### src/rtl/rv32i_mem_arbiter.sv
// Single-port memory arbiter between instruction fetch (I) and data access (D).
// One transaction in flight; data has priority, bounded by a streak limit so fetch cannot starve.
`timescale 1ns/1ps
module rv32i_mem_arbiter #(
    parameter int WIDTH           = 32,
    parameter int MAX_DATA_STREAK = 4
) (
    input  logic             clk,
    input  logic             rst,
    input  logic             i_req,
    input  logic [WIDTH-1:0] i_addr,
    input  logic             i_flush,
    output logic             i_gnt,
    output logic             i_rvalid,
    output logic [WIDTH-1:0] i_rdata,
    input  logic             d_req,
    input  logic             d_we,
    input  logic [3:0]       d_be,
    input  logic [WIDTH-1:0] d_addr,
    input  logic [WIDTH-1:0] d_wdata,
    output logic             d_gnt,
    output logic             d_rvalid,
    output logic [WIDTH-1:0] d_rdata,
    output logic             m_req,
    output logic             m_we,
    output logic [3:0]       m_be,
    output logic [WIDTH-1:0] m_addr,
    output logic [WIDTH-1:0] m_wdata,
    input  logic             m_ready,
    input  logic             m_rvalid,
    input  logic [WIDTH-1:0] m_rdata
);

    typedef enum logic [1:0] {IDLE = 2'd0, ISSUE = 2'd1, WAIT = 2'd2} state_t;
    typedef enum logic {OWN_I = 1'b0, OWN_D = 1'b1} owner_t;

    localparam logic [3:0] STREAK_MAX = 4'(MAX_DATA_STREAK);

    state_t     state, state_next;
    owner_t     owner;
    logic       drop;
    logic [3:0] streak;

    logic arb_point, fetch_first, fetch_win, data_win, accept, resp;

    // NOTE: every output of this block gets a default before any branch, so no latches are inferred.
    always_comb begin
        arb_point   = (state == IDLE) || ((state == WAIT) && m_rvalid);
        fetch_first = i_req && (!d_req || (streak == STREAK_MAX));
        fetch_win   = arb_point && fetch_first;
        data_win    = arb_point && d_req && !fetch_first;
        accept      = (state == ISSUE) && m_req && m_ready;
        resp        = (state == WAIT) && m_rvalid;

        i_gnt    = accept && (owner == OWN_I);
        d_gnt    = accept && (owner == OWN_D);
        i_rvalid = resp && (owner == OWN_I) && !drop;
        d_rvalid = resp && (owner == OWN_D);
        i_rdata  = m_rdata;
        d_rdata  = m_rdata;

        state_next = state;
        case (state)
            IDLE:    if (fetch_win || data_win) state_next = ISSUE;
            ISSUE:   if (accept) state_next = WAIT;
            WAIT:    if (resp) state_next = (fetch_win || data_win) ? ISSUE : IDLE;
            default: state_next = IDLE;
        endcase
    end

    // NOTE: all sequential state uses non-blocking assignments so every register samples pre-edge values.
    always_ff @(posedge clk or posedge rst) begin
        if (rst) state <= IDLE;
        else     state <= state_next;
    end

    // Winner's payload is latched onto the memory port and held until accepted.
    always_ff @(posedge clk or posedge rst) begin
        if (rst) begin
            m_req   <= 1'b0;
            m_we    <= 1'b0;
            m_be    <= 4'h0;
            m_addr  <= '0;
            m_wdata <= '0;
            owner   <= OWN_I;
        end else if (fetch_win) begin
            m_req   <= 1'b1;
            m_we    <= 1'b0;
            m_be    <= 4'hF;
            m_addr  <= i_addr;
            m_wdata <= '0;
            owner   <= OWN_I;
        end else if (data_win) begin
            m_req   <= 1'b1;
            m_we    <= d_we;
            m_be    <= d_be;
            m_addr  <= d_addr;
            m_wdata <= d_wdata;
            owner   <= OWN_D;
        end else if (accept) begin
            m_req   <= 1'b0;
        end
    end

    always_ff @(posedge clk or posedge rst) begin
        if (rst)                      streak <= 4'd0;
        else if (i_gnt)               streak <= 4'd0;
        else if (d_gnt && i_req)      streak <= (streak == 4'hF) ? streak : streak + 4'd1;
        else if (arb_point && !i_req) streak <= 4'd0;
    end

    // A squashed fetch still occupies the memory; only its response is hidden.
    always_ff @(posedge clk or posedge rst) begin
        if (rst)                       drop <= 1'b0;
        else if (fetch_win && i_flush) drop <= 1'b1;
        else if (resp)                 drop <= 1'b0;
        else if (i_flush && (owner == OWN_I) && ((state == ISSUE) || (state == WAIT)))
                                       drop <= 1'b1;
    end

endmodule

### config.mk
export PLATFORM = asap7
export DESIGN_NAME = rv32i_mem_arbiter
export DESIGN_NICKNAME = d
export VERILOG_FILES = /design/src/rtl/rv32i_mem_arbiter.sv
export SDC_FILE = /design/constraint.sdc
export NUM_CORES = 1
export LEC_CHECK = 0
export ABC_AREA = 1
export BUFFER_PORTS_ARGS = -buffer_cell BUFx2_ASAP7_75t_R
export CAP_MARGIN = 30
export CORE_MARGIN = 1
export CORE_UTILIZATION = 30
export CORNER = TC
export DETAILED_ROUTE_END_ITERATION = 10
export PLACE_DENSITY_LB_ADDON = 0.25
export RECOVER_POWER = 100
export SLEW_MARGIN = 40
export SYNTH_ARGS = -nofsm -noshare
export SYNTH_HDL_FRONTEND = slang
export SYNTH_SLANG_ARGS = --single-unit
### constraint.sdc
# times in ps, capacitances in fF
create_clock -name clk -period 333 [get_ports clk]
set_input_delay 33.3 -clock clk [delete_from_list [all_inputs] [get_ports clk]]
set_output_delay 33.3 -clock clk [all_outputs]
set_load 2 [all_outputs]
### asap7_excerpts/config.mk
# From asap7/config.mk (excerpt)
# A value set with ?= is a default, which the design's own settings replace.
export DONT_USE_CELLS          = *x1p*_ASAP7* *xp*_ASAP7*
export DONT_USE_CELLS          += SDF* ICG*
export PLACE_DENSITY ?= 0.60
export MIN_ROUTING_LAYER       ?= M2
export MIN_CLK_ROUTING_LAYER   ?= M4
export MAX_ROUTING_LAYER       ?= M7
### asap7_excerpts/tech.lef
# From asap7/lef/asap7_tech_1x_201209.lef (excerpt)
LAYER M1
  TYPE ROUTING ;
  DIRECTION VERTICAL ;
  PITCH 0.036 ;
  WIDTH 0.018 ;
END M1
LAYER M2
  TYPE ROUTING ;
  DIRECTION HORIZONTAL ;
  WIDTH 0.018 ;
  PITCH 0.045 0.036 ;
END M2
LAYER M3
  TYPE ROUTING ;
  DIRECTION VERTICAL ;
  PITCH 0.036 ;
  WIDTH 0.018 ;
END M3
LAYER M4
  TYPE ROUTING ;
  DIRECTION HORIZONTAL ;
  PITCH 0.048 ;
  WIDTH 0.024 ;
END M4
LAYER M5
  TYPE ROUTING ;
  DIRECTION VERTICAL ;
  PITCH 0.048 ;
  WIDTH 0.024 ;
END M5
LAYER M6
  TYPE ROUTING ;
  DIRECTION HORIZONTAL ;
  PITCH 0.064 ;
  WIDTH 0.032 ;
END M6
LAYER M7
  TYPE ROUTING ;
  DIRECTION VERTICAL ;
  PITCH 0.064 ;
  WIDTH 0.032 ;
  TYPE ROUTING ;
  DIRECTION VERTICAL ;
END M7
# From asap7/lef/asap7sc7p5t_28_R_1x_220121a.lef (excerpt)
SITE asap7sc7p5t
  CLASS CORE ;
  SIZE 0.054 BY 0.270 ;
END asap7sc7p5t
### asap7_excerpts/setRC.tcl
# From asap7/setRC.tcl (excerpt)
# kohm/um and fF/um, for estimates until the routed wires are extracted.
set_layer_rc -layer M2 -resistance 4.62311E-02 -capacitance 1.84542E-01
set_layer_rc -layer M3 -resistance 3.63251E-02 -capacitance 1.53955E-01
set_layer_rc -layer M4 -resistance 2.03083E-02 -capacitance 1.89434E-01
set_layer_rc -layer M5 -resistance 1.93005E-02 -capacitance 1.71593E-01
set_layer_rc -layer M6 -resistance 1.18619E-02 -capacitance 1.76146E-01
set_layer_rc -layer M7 -resistance 1.25311E-02 -capacitance 1.47030E-01
set_wire_rc -signal -resistance 3.23151E-02 -capacitance 1.73323E-01
set_wire_rc -clock -resistance 5.13971E-02 -capacitance 1.44549E-01
### asap7_excerpts/cells.lib
/* Excerpt of the cell library that the flow read, with its values unchanged. It holds, for a
   selection of cell families, the type with the most total area after synthesis of the first run.
   Some cells of the worst setup path after layout of the first run are included. Some of that
   path's arcs have their delay table, with only the index points near the path's slews and loads.
   Where several tables fit an arc's edges, the slowest sets its delay; tables that set no delay on
   this path are left out. Units and nominal conditions, the same in each file, are given once.
   Everything else is left out. */
/* asap7/lib/NLDM/asap7sc7p5t_INVBUF_RVT_TT_nldm_220122.lib.gz */
library (asap7sc7p5t_INVBUF_RVT_TT_nldm_211120) {
  delay_model : table_lookup;
  capacitive_load_unit (1,ff);
  leakage_power_unit : "1pW";
  time_unit : "1ps";
  voltage_unit : "1V";
  input_threshold_pct_fall : 50;
  input_threshold_pct_rise : 50;
  nom_temperature : 25;
  nom_voltage : 0.7;
  output_threshold_pct_fall : 50;
  output_threshold_pct_rise : 50;
  slew_lower_threshold_pct_fall : 10;
  slew_lower_threshold_pct_rise : 10;
  slew_upper_threshold_pct_fall : 90;
  slew_upper_threshold_pct_rise : 90;
  operating_conditions (PVT_0P7V_25C) {
    process : 1;
    temperature : 25;
    voltage : 0.7;
  }
  lu_table_template (delay_template_7x7_x1) {
    variable_1 : input_net_transition;
    variable_2 : total_output_net_capacitance;
  }
  cell (BUFx2_ASAP7_75t_R) {
    area : 0.0729;
    leakage_power () {
      value : 136.426;
    }
    pin (Y) {
      direction : output;
      function : "A";
      timing () {
        related_pin : "A";
        timing_sense : positive_unate;
        timing_type : combinational;
        cell_rise (delay_template_7x7_x1) {
          index_1 ("20, 40, 80");
          index_2 ("1.44, 2.88");
          values ( \
            "22.2077, 25.515", \
            "27.6291, 31.04", \
            "34.9755, 38.488" \
          );
        }
      }
    }
    pin (A) {
      direction : input;
      capacitance : 0.534279;
      rise_capacitance : 0.534279;
      fall_capacitance : 0.53423;
    }
  }
  cell (INVx1_ASAP7_75t_R) {
    area : 0.04374;
    pin (Y) {
      direction : output;
      function : "!A";
      timing () {
        related_pin : "A";
        timing_sense : negative_unate;
        timing_type : combinational;
        cell_rise (delay_template_7x7_x1) {
          index_1 ("10, 20, 40, 80");
          index_2 ("1.44, 2.88");
          values ( \
            "11.6159, 17.3129", \
            "15.2686, 21.1646", \
            "20.6986, 28.2361", \
            "28.1233, 38.7407" \
          );
        }
      }
    }
    pin (A) {
      direction : input;
      capacitance : 0.619928;
      rise_capacitance : 0.619928;
      fall_capacitance : 0.619647;
    }
  }
}
/* asap7/lib/NLDM/asap7sc7p5t_OA_RVT_TT_nldm_211120.lib.gz */
library (asap7sc7p5t_OA_RVT_TT_nldm_211120) {
  lu_table_template (delay_template_7x7_x1) {
    variable_1 : input_net_transition;
    variable_2 : total_output_net_capacitance;
  }
  cell (OA21x2_ASAP7_75t_R) {
    area : 0.10206;
    pin (Y) {
      direction : output;
      function : "(A1 * B) + (A2 * B)";
      timing () {
        related_pin : "B";
        timing_sense : positive_unate;
        timing_type : combinational;
        when : "(A1 * !A2)";
        cell_rise (delay_template_7x7_x1) {
          index_1 ("10, 20, 40, 80");
          index_2 ("2.88, 5.76, 11.52, 23.04");
          values ( \
            "26.6196, 33.0126, 44.8115, 67.7867", \
            "28.9025, 35.2839, 47.0827, 70.0692", \
            "33.0099, 39.4472, 51.2875, 74.2873", \
            "39.2085, 45.718, 57.6294, 80.7269" \
          );
        }
      }
    }
    pin (A1) {
      direction : input;
      capacitance : 0.554684;
      rise_capacitance : 0.547145;
      fall_capacitance : 0.554684;
    }
    pin (A2) {
      direction : input;
      capacitance : 0.584891;
      rise_capacitance : 0.583924;
      fall_capacitance : 0.584891;
    }
    pin (B) {
      direction : input;
      capacitance : 0.572654;
      rise_capacitance : 0.572654;
      fall_capacitance : 0.565111;
    }
  }
  cell (OAI21x1_ASAP7_75t_R) {
    area : 0.11664;
    leakage_power () {
      value : 140.085;
    }
    pin (Y) {
      direction : output;
      function : "(!A1 * !A2) + (!B)";
    }
    pin (A1) {
      direction : input;
      capacitance : 1.1124;
      rise_capacitance : 1.1124;
      fall_capacitance : 1.09705;
    }
    pin (A2) {
      direction : input;
      capacitance : 0.952497;
      rise_capacitance : 0.952497;
      fall_capacitance : 0.952422;
    }
    pin (B) {
      direction : input;
      capacitance : 1.25069;
      rise_capacitance : 1.24855;
      fall_capacitance : 1.25069;
    }
  }
}
/* asap7/lib/NLDM/asap7sc7p5t_SEQ_RVT_TT_nldm_220123.lib */
library (asap7sc7p5t_SEQ_RVT_TT_nldm_220123) {
  lu_table_template (delay_template_7x7) {
    variable_1 : input_net_transition;
    variable_2 : total_output_net_capacitance;
  }
  cell (DFFASRHQNx1_ASAP7_75t_R) {
    area : 0.37908;
    leakage_power () {
      value : 288.555;
    }
    pin (QN) {
      direction : output;
      function : "IQN";
      timing () {
        related_pin : "CLK";
        timing_sense : non_unate;
        timing_type : rising_edge;
        cell_rise (delay_template_7x7) {
          index_1 ("20, 40");
          index_2 ("1.44, 2.88, 5.76");
          values ( \
            "61.5683, 70.0939, 84.197", \
            "67.1315, 75.668, 89.7751" \
          );
        }
      }
    }
    pin (CLK) {
      direction : input;
      capacitance : 0.462899;
      rise_capacitance : 0.462899;
      fall_capacitance : 0.461096;
    }
    pin (D) {
      direction : input;
      capacitance : 0.561679;
      rise_capacitance : 0.561679;
      fall_capacitance : 0.558755;
    }
    pin (RESETN) {
      direction : input;
      capacitance : 0.73979;
      rise_capacitance : 0.73979;
      fall_capacitance : 0.737324;
    }
    pin (SETN) {
      direction : input;
      capacitance : 1.07945;
      rise_capacitance : 1.07724;
      fall_capacitance : 1.07945;
    }
    ff (IQN,IQNN) {
      clear : "!SETN";
      clocked_on : "CLK";
      next_state : "!D";
      preset : "!RESETN";
    }
  }
}
* Word-level counts from Yosys, hierarchy flattened
Cells that the tools add are included.
** Word-level totals
- Register bits :: 78
- Input bits :: 140
- Word-level logic and storage cells :: 76
** Operators by class
- $add $sub $neg :: 1
- Eq/ne operators :: 8
- Muxes and demuxes :: 25
- Bitwise logic cells :: 1
- Reduce and logical (&&, ||, !) cells :: 32
** Operator list (count)
- 32-bit 2-to-1 mux :: 4
- 4-bit 2-to-1 mux :: 6
- 1-bit logical AND :: 17
- 1-bit 2-to-1 mux :: 11
- 3-bit nonzero test :: 3
- 2-bit 2-to-1 mux :: 3
- 2-bit one-hot mux with 3 select lines :: 1
- 4-bit by 1-bit adder with 4-bit output (second input constant) :: 1
- 4-bit by 3-bit equality test with 1-bit output (second input constant) :: 1
- 4-bit equality test (second input constant) :: 1
- 1-bit logical NOT :: 4
- 1-bit logical OR :: 4
- 2-bit != test (second input constant) :: 2
- 3-bit != test (second input constant) :: 1
- 3-bit AND reduction :: 1
- 2-bit by 1-bit equality test with 1-bit output (second input constant) :: 1
- 2-bit equality test (second input constant) :: 1
- 2-bit logical NOT :: 1
- 2-bit by 1-bit != test with 1-bit output (second input constant) :: 1
- 2-bit AND reduction :: 1
- 2-bit nonzero test :: 1
- 1-bit inverter :: 1

* Longest topological paths before layout
Gate-level depths: netlist of the first run.
- Depth in word-level cells :: 9
- Mapped depth :: 8
- Gate-level depth less buffers :: 7

* Worst setup path after synthesis of the first run
Ideal clock, no wire load.
- Path type :: register -> register
- From :: register state[0]
- To :: register m_addr[15]
- Library setup time :: 24.0 ps
- Data arrival time :: 238.1 ps
- Required time :: 309.0 ps
- Path slack :: 70.9 ps
- Cell stages (with the launch flop) :: 9
- Path buffers :: 3
- Path through :: DFFASRHQNx1 -> OAI21x1 -> INVx2 -> OA21x2 -> BUFx6f -> BUFx6f -> BUFx6f -> OAI21x1 -> OAI21x1
** On the way
- Word-level cells in the longest chain between the ends :: 6
- Elaborated cells between the ends (all ways) :: 9
** Ends and longest elaborated chain
- start: declaration :: line 39 : state_t state, state_next;
- start signal: assignment :: line 74 : else state <= state_next;
- 2-bit equality test :: line 48 : arb_point = (state == IDLE) || ((state == WAIT) && m_rvalid);
- 1-bit logical AND :: line 48
- 1-bit logical OR (*) :: line 48
- 1-bit logical AND (2 in series) :: line 51 : data_win = arb_point && d_req && !fetch_first;
- 2-bit nonzero test (no source line)
- end signal: assignment :: line 90 : m_addr <= i_addr;
- end signal: assignment :: line 97 : m_addr <= d_addr;
- end: declaration :: line 27 : output logic [WIDTH-1:0] m_addr,
Mark *: on every way between the ends. The rest lies on a longest branch, timed or not.
A chain may end at the register's enable or synchronous reset.

* Worst setup path after layout of the first run
- From :: register state[0]
- To :: register m_addr[11]
The elaborated chain is that of the path after synthesis.

* The excerpt's cells in the synthesized netlist of the first run
** Instances and area
- DFFASRHQNx1 :: count 78, total area 29.568 um^2
- OAI21x1 :: count 49, total area 5.715 um^2
- BUFx2 :: count 74, total area 5.395 um^2
- INVx1 :: count 83, total area 3.630 um^2
- OA21x2 :: count 6, total area 0.612 um^2
- types not in the excerpt (17) :: count 214, total area 21.739 um^2
- all cells :: count 504, total area 66.660 um^2

* Cell delays on the worst setup path of the routed design of the first run
Loads are pin plus wire capacitance. Wire resistance can move a delay away from a plain table lookup.
** Start of the path
- Path type :: register -> register
- Launch clock arrival :: 64.7 ps
** Arc by arc
- DFFASRHQNx1 :: timing arc CLK to QN, transitions rise to rise, wire delay to the input 0.0 ps, input transition 26.0 ps, fanout 4, output load 3.77 fF, cell delay 75.9 ps, arrival at the output 140.7 ps
- OAI21x1 :: timing arc B to Y, transitions rise to fall, wire delay to the input 0.3 ps, input transition 48.0 ps, fanout 2, output load 1.72 fF, cell delay 21.8 ps, arrival at the output 162.8 ps
- INVx1 :: timing arc A to Y, transitions fall to rise, wire delay to the input 0.1 ps, input transition 24.3 ps, fanout 3, output load 2.73 fF, cell delay 21.9 ps, arrival at the output 184.8 ps
- OA21x2 :: timing arc B to Y, transitions rise to rise, wire delay to the input 0.3 ps, input transition 29.6 ps, fanout 4, output load 6.02 fF, cell delay 37.6 ps, arrival at the output 222.7 ps
- BUFx6f :: timing arc A to Y, transitions rise to rise, wire delay to the input 0.5 ps, input transition 32.8 ps, fanout 32, output load 44.59 fF, cell delay 37.9 ps, arrival at the output 261.1 ps
- OAI21x1 :: timing arc B to Y, transitions rise to fall, wire delay to the input 27.8 ps, input transition 113.5 ps, fanout 1, output load 1.58 fF, cell delay 29.3 ps, arrival at the output 318.2 ps
- OAI21x1 :: timing arc A1 to Y, transitions fall to rise, wire delay to the input 0.2 ps, input transition 33.8 ps, fanout 1, output load 0.71 fF, cell delay 18.0 ps, arrival at the output 336.5 ps
- BUFx2 :: timing arc A to Y, transitions rise to rise, wire delay to the input 0.1 ps, input transition 20.0 ps, fanout 1, output load 0.77 fF, cell delay 20.6 ps, arrival at the output 357.2 ps
** At the end point
- Data arrival time :: 357.3 ps
- Required time :: 380.1 ps
- Path slack :: 22.9 ps

==> summary.txt, run 1 <==
Status - complete, but fails checks
Failing checks - max-slew violations
Period utilisation layout - 0.931
Postcts setup bufs - 0
Rows - 54
Minimum clock period - 310 ps
Final setup viols - 0
Critical path type - reg2reg
Critical Path, Cell by Cell - OAI21x1, INVx1, OA21x2, BUFx6f, OAI21x1, OAI21x1, BUFx2
Design Area, Final - 93.7 sq um
Crit-path max FO - 32
Post-CTS sizing - 0
Peak VDD IR - 0.00446 V
Pleak - 0.0619 uW
Final antenna-violating net count - 0
Final net count - 990
Register area share after synthesis - 0.444
Async SR Flop Fraction - 1.00
Tightest Hold Check Type - in2reg
Fillers - 1136
Worst r2r src - state[0]
WP data arrival - 357 ps
Synth top area share - 0.444
CTS H-tree depth - 3
Num CTS Buffers - 9
Hold Slack - 5.19 ps
DP HPWL - 1200 microns
Leading cell types by count after synthesis - INVx1, DFFASRHQNx1, BUFx2
DRC - 0
Skew final - 4.73 ps
Final wirelength - 1670 microns
First-pass GRT wire length - 2650 microns
Worst setup EP type - flip-flop
CP max stage delay - 76 ps
Critical path's slowest cell - DFFASRHQNx1
Fmax achieved - 3220 MHz
Power density over the cells - 17300 nW/um^2
Cell count of the worst reg-to-reg path - 7
Distinct cell type count after synthesis - 22
Hold Vio Cnt, Final - 0
Terminus of the critical flop-to-flop path - m_addr[11]
Tot GR Track Use - 0.0721
Largest net degree at the start of global routing - 79
Leading area contributor after synthesis - DFFASRHQNx1
Max-Cap Viols - 0
Crit-path most repeated cell - OAI21x1
Critical Path Start Type - flip-flop
Top delay family on crit path - compound AO/OA/AOI/OAI gates
Ranking of synthesized cells by area - DFFASRHQNx1, OAI21x1, BUFx2, AOI21x1, NOR2x1
Critical path data required time - 380 ps
Synth Register Bits - 78
Per-cell routed wire length - 1.74 microns
RSZ-0062 raised after global routing - no
TritonRoute pass-1 iters - 3
Die ar. - 286 sq um
Share of cells above drive strength 1 - 0.440
Most used DFF post-synth - DFFASRHQNx1
Final non-filler cell total - 963
CTS max path bufs - 2
Flop-to-flop setup slack - 23 ps
Diodes inserted - 0
Area of the multi-input gates - 26.1 sq um
Vias - 5520
Routed vias/inst - 5.73
Post-CTS Hold Fix Bufs - 151
Syn Inst Count - 504
GP Congestion - 0.523
Hold endpoint - m_addr[28]
Worst-path clk slew - 27 ps
CTS Root Cell - BUFx4
Hold Path Stages - 4
Worst-Margin Slew - 368 ps
I/O pin count - 278
Clock Latency Late Sink - 65 ps
Fin. max-slew vios - 79
Vias in the first global route - 5508
Placed cells - 791
Initial Util - 0.308
Starting DRT DRC Count - 46
Buf+Inv Stages, Crit Path - 3
CTS tree - done
Synth Cell Area - 66.7 sq um
Setup TNS - 0 ps
Placed Area - 80.6 sq um
Synth-to-Final Area Change - 40.6%
Core Footprint - 217 sq um
Die Span Y - 16.9 microns
Slew Limit Headroom - -0.150
Synthesized area per cell - 0.132 sq um
Sequential Area - 29.6 sq um
Hold Path Origin - i_addr[28]
Synth warn - 1
Leading cell type by number of instances after synthesis - INVx1
IO Port Bufs - 181
DIE WIDTH - 16.9 microns
CTS Sinks - 78
Grt ovf - 0
registers in the layout, indices dropped and copies added, names as in the netlist:
name and flops:
m_be 4, state 2, streak 4, m_wdata 32, m_we 1, m_req 1
drop 1, owner 1, m_addr 32
cell type report:
cell class / count / area share
flip-flops and latches: 78 / 0.315
multi-input cells: 249 / 0.279
inverters: 88 / 0.0418
repair buffers: 346 / 0.273
clock inverters: 5 / 0.00715
well taps: 108 / 0.0336
tie cells: 78 / 0.0364
clock buffers: 11 / 0.0142
worst register-to-register path: stages, from the launching register on:
cell	delay [ps]
DFFASRHQNx1	76
OAI21x1	22
INVx1	22
OA21x2	38
BUFx6f	38
OAI21x1	57
OAI21x1	18
BUFx2	21
per-layer routing:
layer / routed length, microns / global-route usage / up-vias / share of wire
M1: - / - / 2112 / -
M2: 647 / 0.155 / 2892 / 0.39
M3: 758 / 0.138 / 303 / 0.45
M4: 142 / 0.0255 / 187 / 0.085
M5: 120 / 0.0346 / 26 / 0.072
M6: 3 / 0.00177 / 0 / 0.0018
M7: 0 / 0 / - / 0
worst max path at each step:
stage	slack, ps	end	startpoint	depth (start not counted)
6_report	23	m_addr[11]	state[0]	7
5_1_grt	11	m_addr[29]	streak[2]	9
4_1_cts	35	m_addr[4]	state[1]	8
3_5_place_dp	50	m_wdata[29]	state[0]	6
3_3_place_gp	54	m_addr[29]	streak[2]	8
2_1_floorplan	71	m_addr[15]	state[0]	8
where the power goes:
group,internal [uW],switching (uW),total [uW]
combinational,393,519,911
clock,82.0,107,189
sequential,449,72.9,522
layout by cell type, fill, tap and decap left out, types with 9 or more instances in the layout:
cell	instances
AOI21x1	45
TIEHIx1	78
INVx1	85
OAI21x1	49
DFFASRHQNx1	78
NAND3x1	17
NOR2x1	51
NAND2x1	33
BUFx2	338
BUFx4	9
AO21x1	37
through the flow:
step | utilization | total power, uW | worst slack, ps
6_report | 0.433 | 1620 | 22.9
5_1_grt | 0.433 | 1690 | 10.9
4_1_cts | 0.432 | 1630 | 35.4
3_5_place_dp | 0.372 | 1350 | 50.1
3_3_place_gp | 0.372 | 1340 | 53.7
2_1_floorplan | - | 1160 | 70.9
logic make-up after synthesis:
logic type,count (synthesis),synth area share
buffers and inverters,176,0.163
and+or+nand+nor,111,0.168
other,1,0.000656
AOI/OAI and AO/OA,137,0.222
xor gates and xnor gates,1,0.00241
DFF,78,0.444
(Power assumes the default switching activity.)
==> run 2: changes to the inputs <==
--- a/config.mk
+++ b/config.mk
@@ -18,3 +18,4 @@
 export SYNTH_ARGS = -nofsm -noshare
 export SYNTH_HDL_FRONTEND = slang
 export SYNTH_SLANG_ARGS = --single-unit
+export TNS_END_PERCENT = 100
==> constraint.sdc (replaced) <==
# times in ps, capacitances in fF
create_clock -name clk -period 333 [get_ports clk]
set_input_delay 66.6 -clock clk [delete_from_list [all_inputs] [get_ports clk]]
set_output_delay 66.6 -clock clk [all_outputs]
set_load 2 [all_outputs]
==> summary.txt, run 2 (synthesis results as in run 1) <==
CP max stage delay - 79 ps (was 76 ps)
Synth-to-Final Area Change - 23.8% (was 40.6%)
Tot GR Track Use - 0.0669 (was 0.0721)
Crit-path most repeated cell - AND3x1 (was OAI21x1)
CTS Sinks - 78 (unchanged)
Setup TNS - 0 ps (unchanged)
I/O pin count - 278 (unchanged)
Tightest Hold Check Type - in2reg (unchanged)
Diodes inserted - 0 (unchanged)
Crit-path max FO - 4 (was 32)
Die ar. - 286 sq um (unchanged)
Peak VDD IR - 0.00583 V (was 0.00446 V)
Power density over the cells - 18400 nW/um^2 (was 17300 nW/um^2)
Largest net degree at the start of global routing - 79 (unchanged)
Final setup viols - 0 (unchanged)
Num CTS Buffers - 9 (unchanged)
DP HPWL - 1190 microns (was 1200 microns)
Final wirelength - 1580 microns (was 1670 microns)
RSZ-0062 raised after global routing - no (unchanged)
CTS Root Cell - BUFx4 (unchanged)
Final non-filler cell total - 810 (was 963)
Per-cell routed wire length - 1.95 microns (was 1.74 microns)
WP data arrival - 252 ps (was 357 ps)
DIE WIDTH - 16.9 microns (unchanged)
Final net count - 837 (was 990)
Clock Latency Late Sink - 65 ps (about the same)
Die Span Y - 16.9 microns (unchanged)
Commonest cells after routing, fill and taps aside - BUFx2, INVx1, DFFASRHQNx1, TIEHIx1, NOR2x1 (unchanged)
Starting DRT DRC Count - 63 (was 46)
Initial Util - 0.308 (unchanged)
Grt ovf - 0 (unchanged)
Minimum clock period - 318 ps (was 310 ps)
Buf+Inv Stages, Crit Path - 2 (was 3)
Skew final - 3.59 ps (was 4.73 ps)
Hold endpoint - m_wdata[21] (was m_addr[28])
Critical Path Start Type - flip-flop (unchanged)
Critical Path, Cell by Cell - INVx1, AND3x1, AND3x1, BUFx2 (was OAI21x1, INVx1, OA21x2, BUFx6f, OAI21x1, OAI21x1, BUFx2)
Routed vias/inst - 6.05 (was 5.73)
Hold Path Origin - d_wdata[21] (was i_addr[28])
Critical path data required time - 266 ps (was 380 ps)
Largest regs - m_addr x32, m_wdata x32 (unchanged)
Rows - 54 (unchanged)
Hold Vio Cnt, Final - 0 (unchanged)
Cell count of the worst reg-to-reg path - 8 (was 7)
CTS max path bufs - 2 (unchanged)
Critical Path Start - state[1] (was state[0])
CTS tree - done (unchanged)
Worst-Margin Slew - 364 ps (was 368 ps)
Top delay family on crit path - flip-flops (was compound AO/OA/AOI/OAI gates)
Placed Area - 80.8 sq um (was 80.6 sq um)
Vias in the first global route - 4892 (was 5508)
Pleak - 0.0509 uW (was 0.0619 uW)
Vias - 4899 (was 5520)
GP Congestion - 0.539 (was 0.523)
Fmax achieved - 3140 MHz (was 3220 MHz)
Most common cell after layout, fill and taps aside - BUFx2 (unchanged)
Failing checks - max-slew violations (unchanged)
Worst-path clk slew - 29 ps (was 27 ps)
Worst r2r src - streak[2] (was state[0])
Terminus of the critical flop-to-flop path - m_wdata[27] (was m_addr[11])
Post-CTS Hold Fix Bufs - 0 (was 151)
Critical path type - reg2out (was reg2reg)
Critical path's slowest cell - DFFASRHQNx1 (unchanged)
Final core occ - 0.381 (was 0.433)
Worst setup EP type - primary output (was flip-flop)
IO Port Bufs - 181 (unchanged)
DRC - 0 (unchanged)
TritonRoute pass-1 iters - 2 (was 3)
Core Footprint - 217 sq um (unchanged)
Final antenna-violating net count - 0 (unchanged)
CTS H-tree depth - 3 (unchanged)
Post-CTS sizing - 0 (unchanged)
Slew Limit Headroom - -0.137 (was -0.150)
Postcts setup bufs - 0 (unchanged)
Share of cells above drive strength 1 - 0.318 (was 0.440)
Status - complete, but fails checks (unchanged)
First-pass GRT wire length - 2430 microns (was 2650 microns)
Hold Path Stages - 2 (was 4)
Period utilisation layout - 0.956 (was 0.931)
Placed cells - 794 (was 791)
Design Area, Final - 82.5 sq um (was 93.7 sq um)
Max-Cap Viols - 0 (unchanged)
Fin. max-slew vios - 79 (unchanged)
Flop-to-flop setup slack - 21 ps (was 23 ps)
-- run 2: changes by cell type in the layout (fill, tap and decap cells not counted), sizes merged --
cell,change
CKINVDC,+1
BUF,-154
-- run 2: cell type report --
class                      count  area, sq um
tap                          108         3.15
multi-input combinational    249         26.1
tie                           78         3.41
inverter                      88         3.91
clock buffer                  10         1.12
timing repair buffer         193         14.2
sequential                    78         29.6
fill                        1119          134
clock inverter                 6         1.04
-- run 2: worst max path at each step --
stage                             end  slack [ps]  cells after the start
after floorplan                  drop          63                      1
after global placement     m_wdata[3]          49                      8
after detailed placement   m_wdata[2]          44                      8
after CTS                    i_rvalid          12                      4
after global routing      m_wdata[27]           3                      8
final                        i_rvalid          15                      4
-- run 2: power by group --
part / internal [uW] / switching (uW)
clock: 72.7 / 113
combinational: 319 / 491
sequential: 449 / 73.7
total: 840 / 677
-- run 2: routing by layer --
layer | global-route usage | up-vias | wire length, microns
M1 | - | 1806 | -
M2 | 0.150 | 2575 | 613
M3 | 0.120 | 304 | 678
M4 | 0.0237 | 190 | 153
M5 | 0.0364 | 24 | 131
M6 | 0.00177 | 0 | 3
M7 | 0 | - | 0
-- run 2: metrics by stage --
step                      worst slack [ps]  hold WS, ps  total power (uW)
after global routing                  3.34         9.35              1590
after global placement                48.8         61.8              1350
final                                 14.7         15.6              1520
after detailed placement              44.2         62.2              1360
after CTS                             12.2         13.0              1540
after floorplan                       63.3         59.5              1160
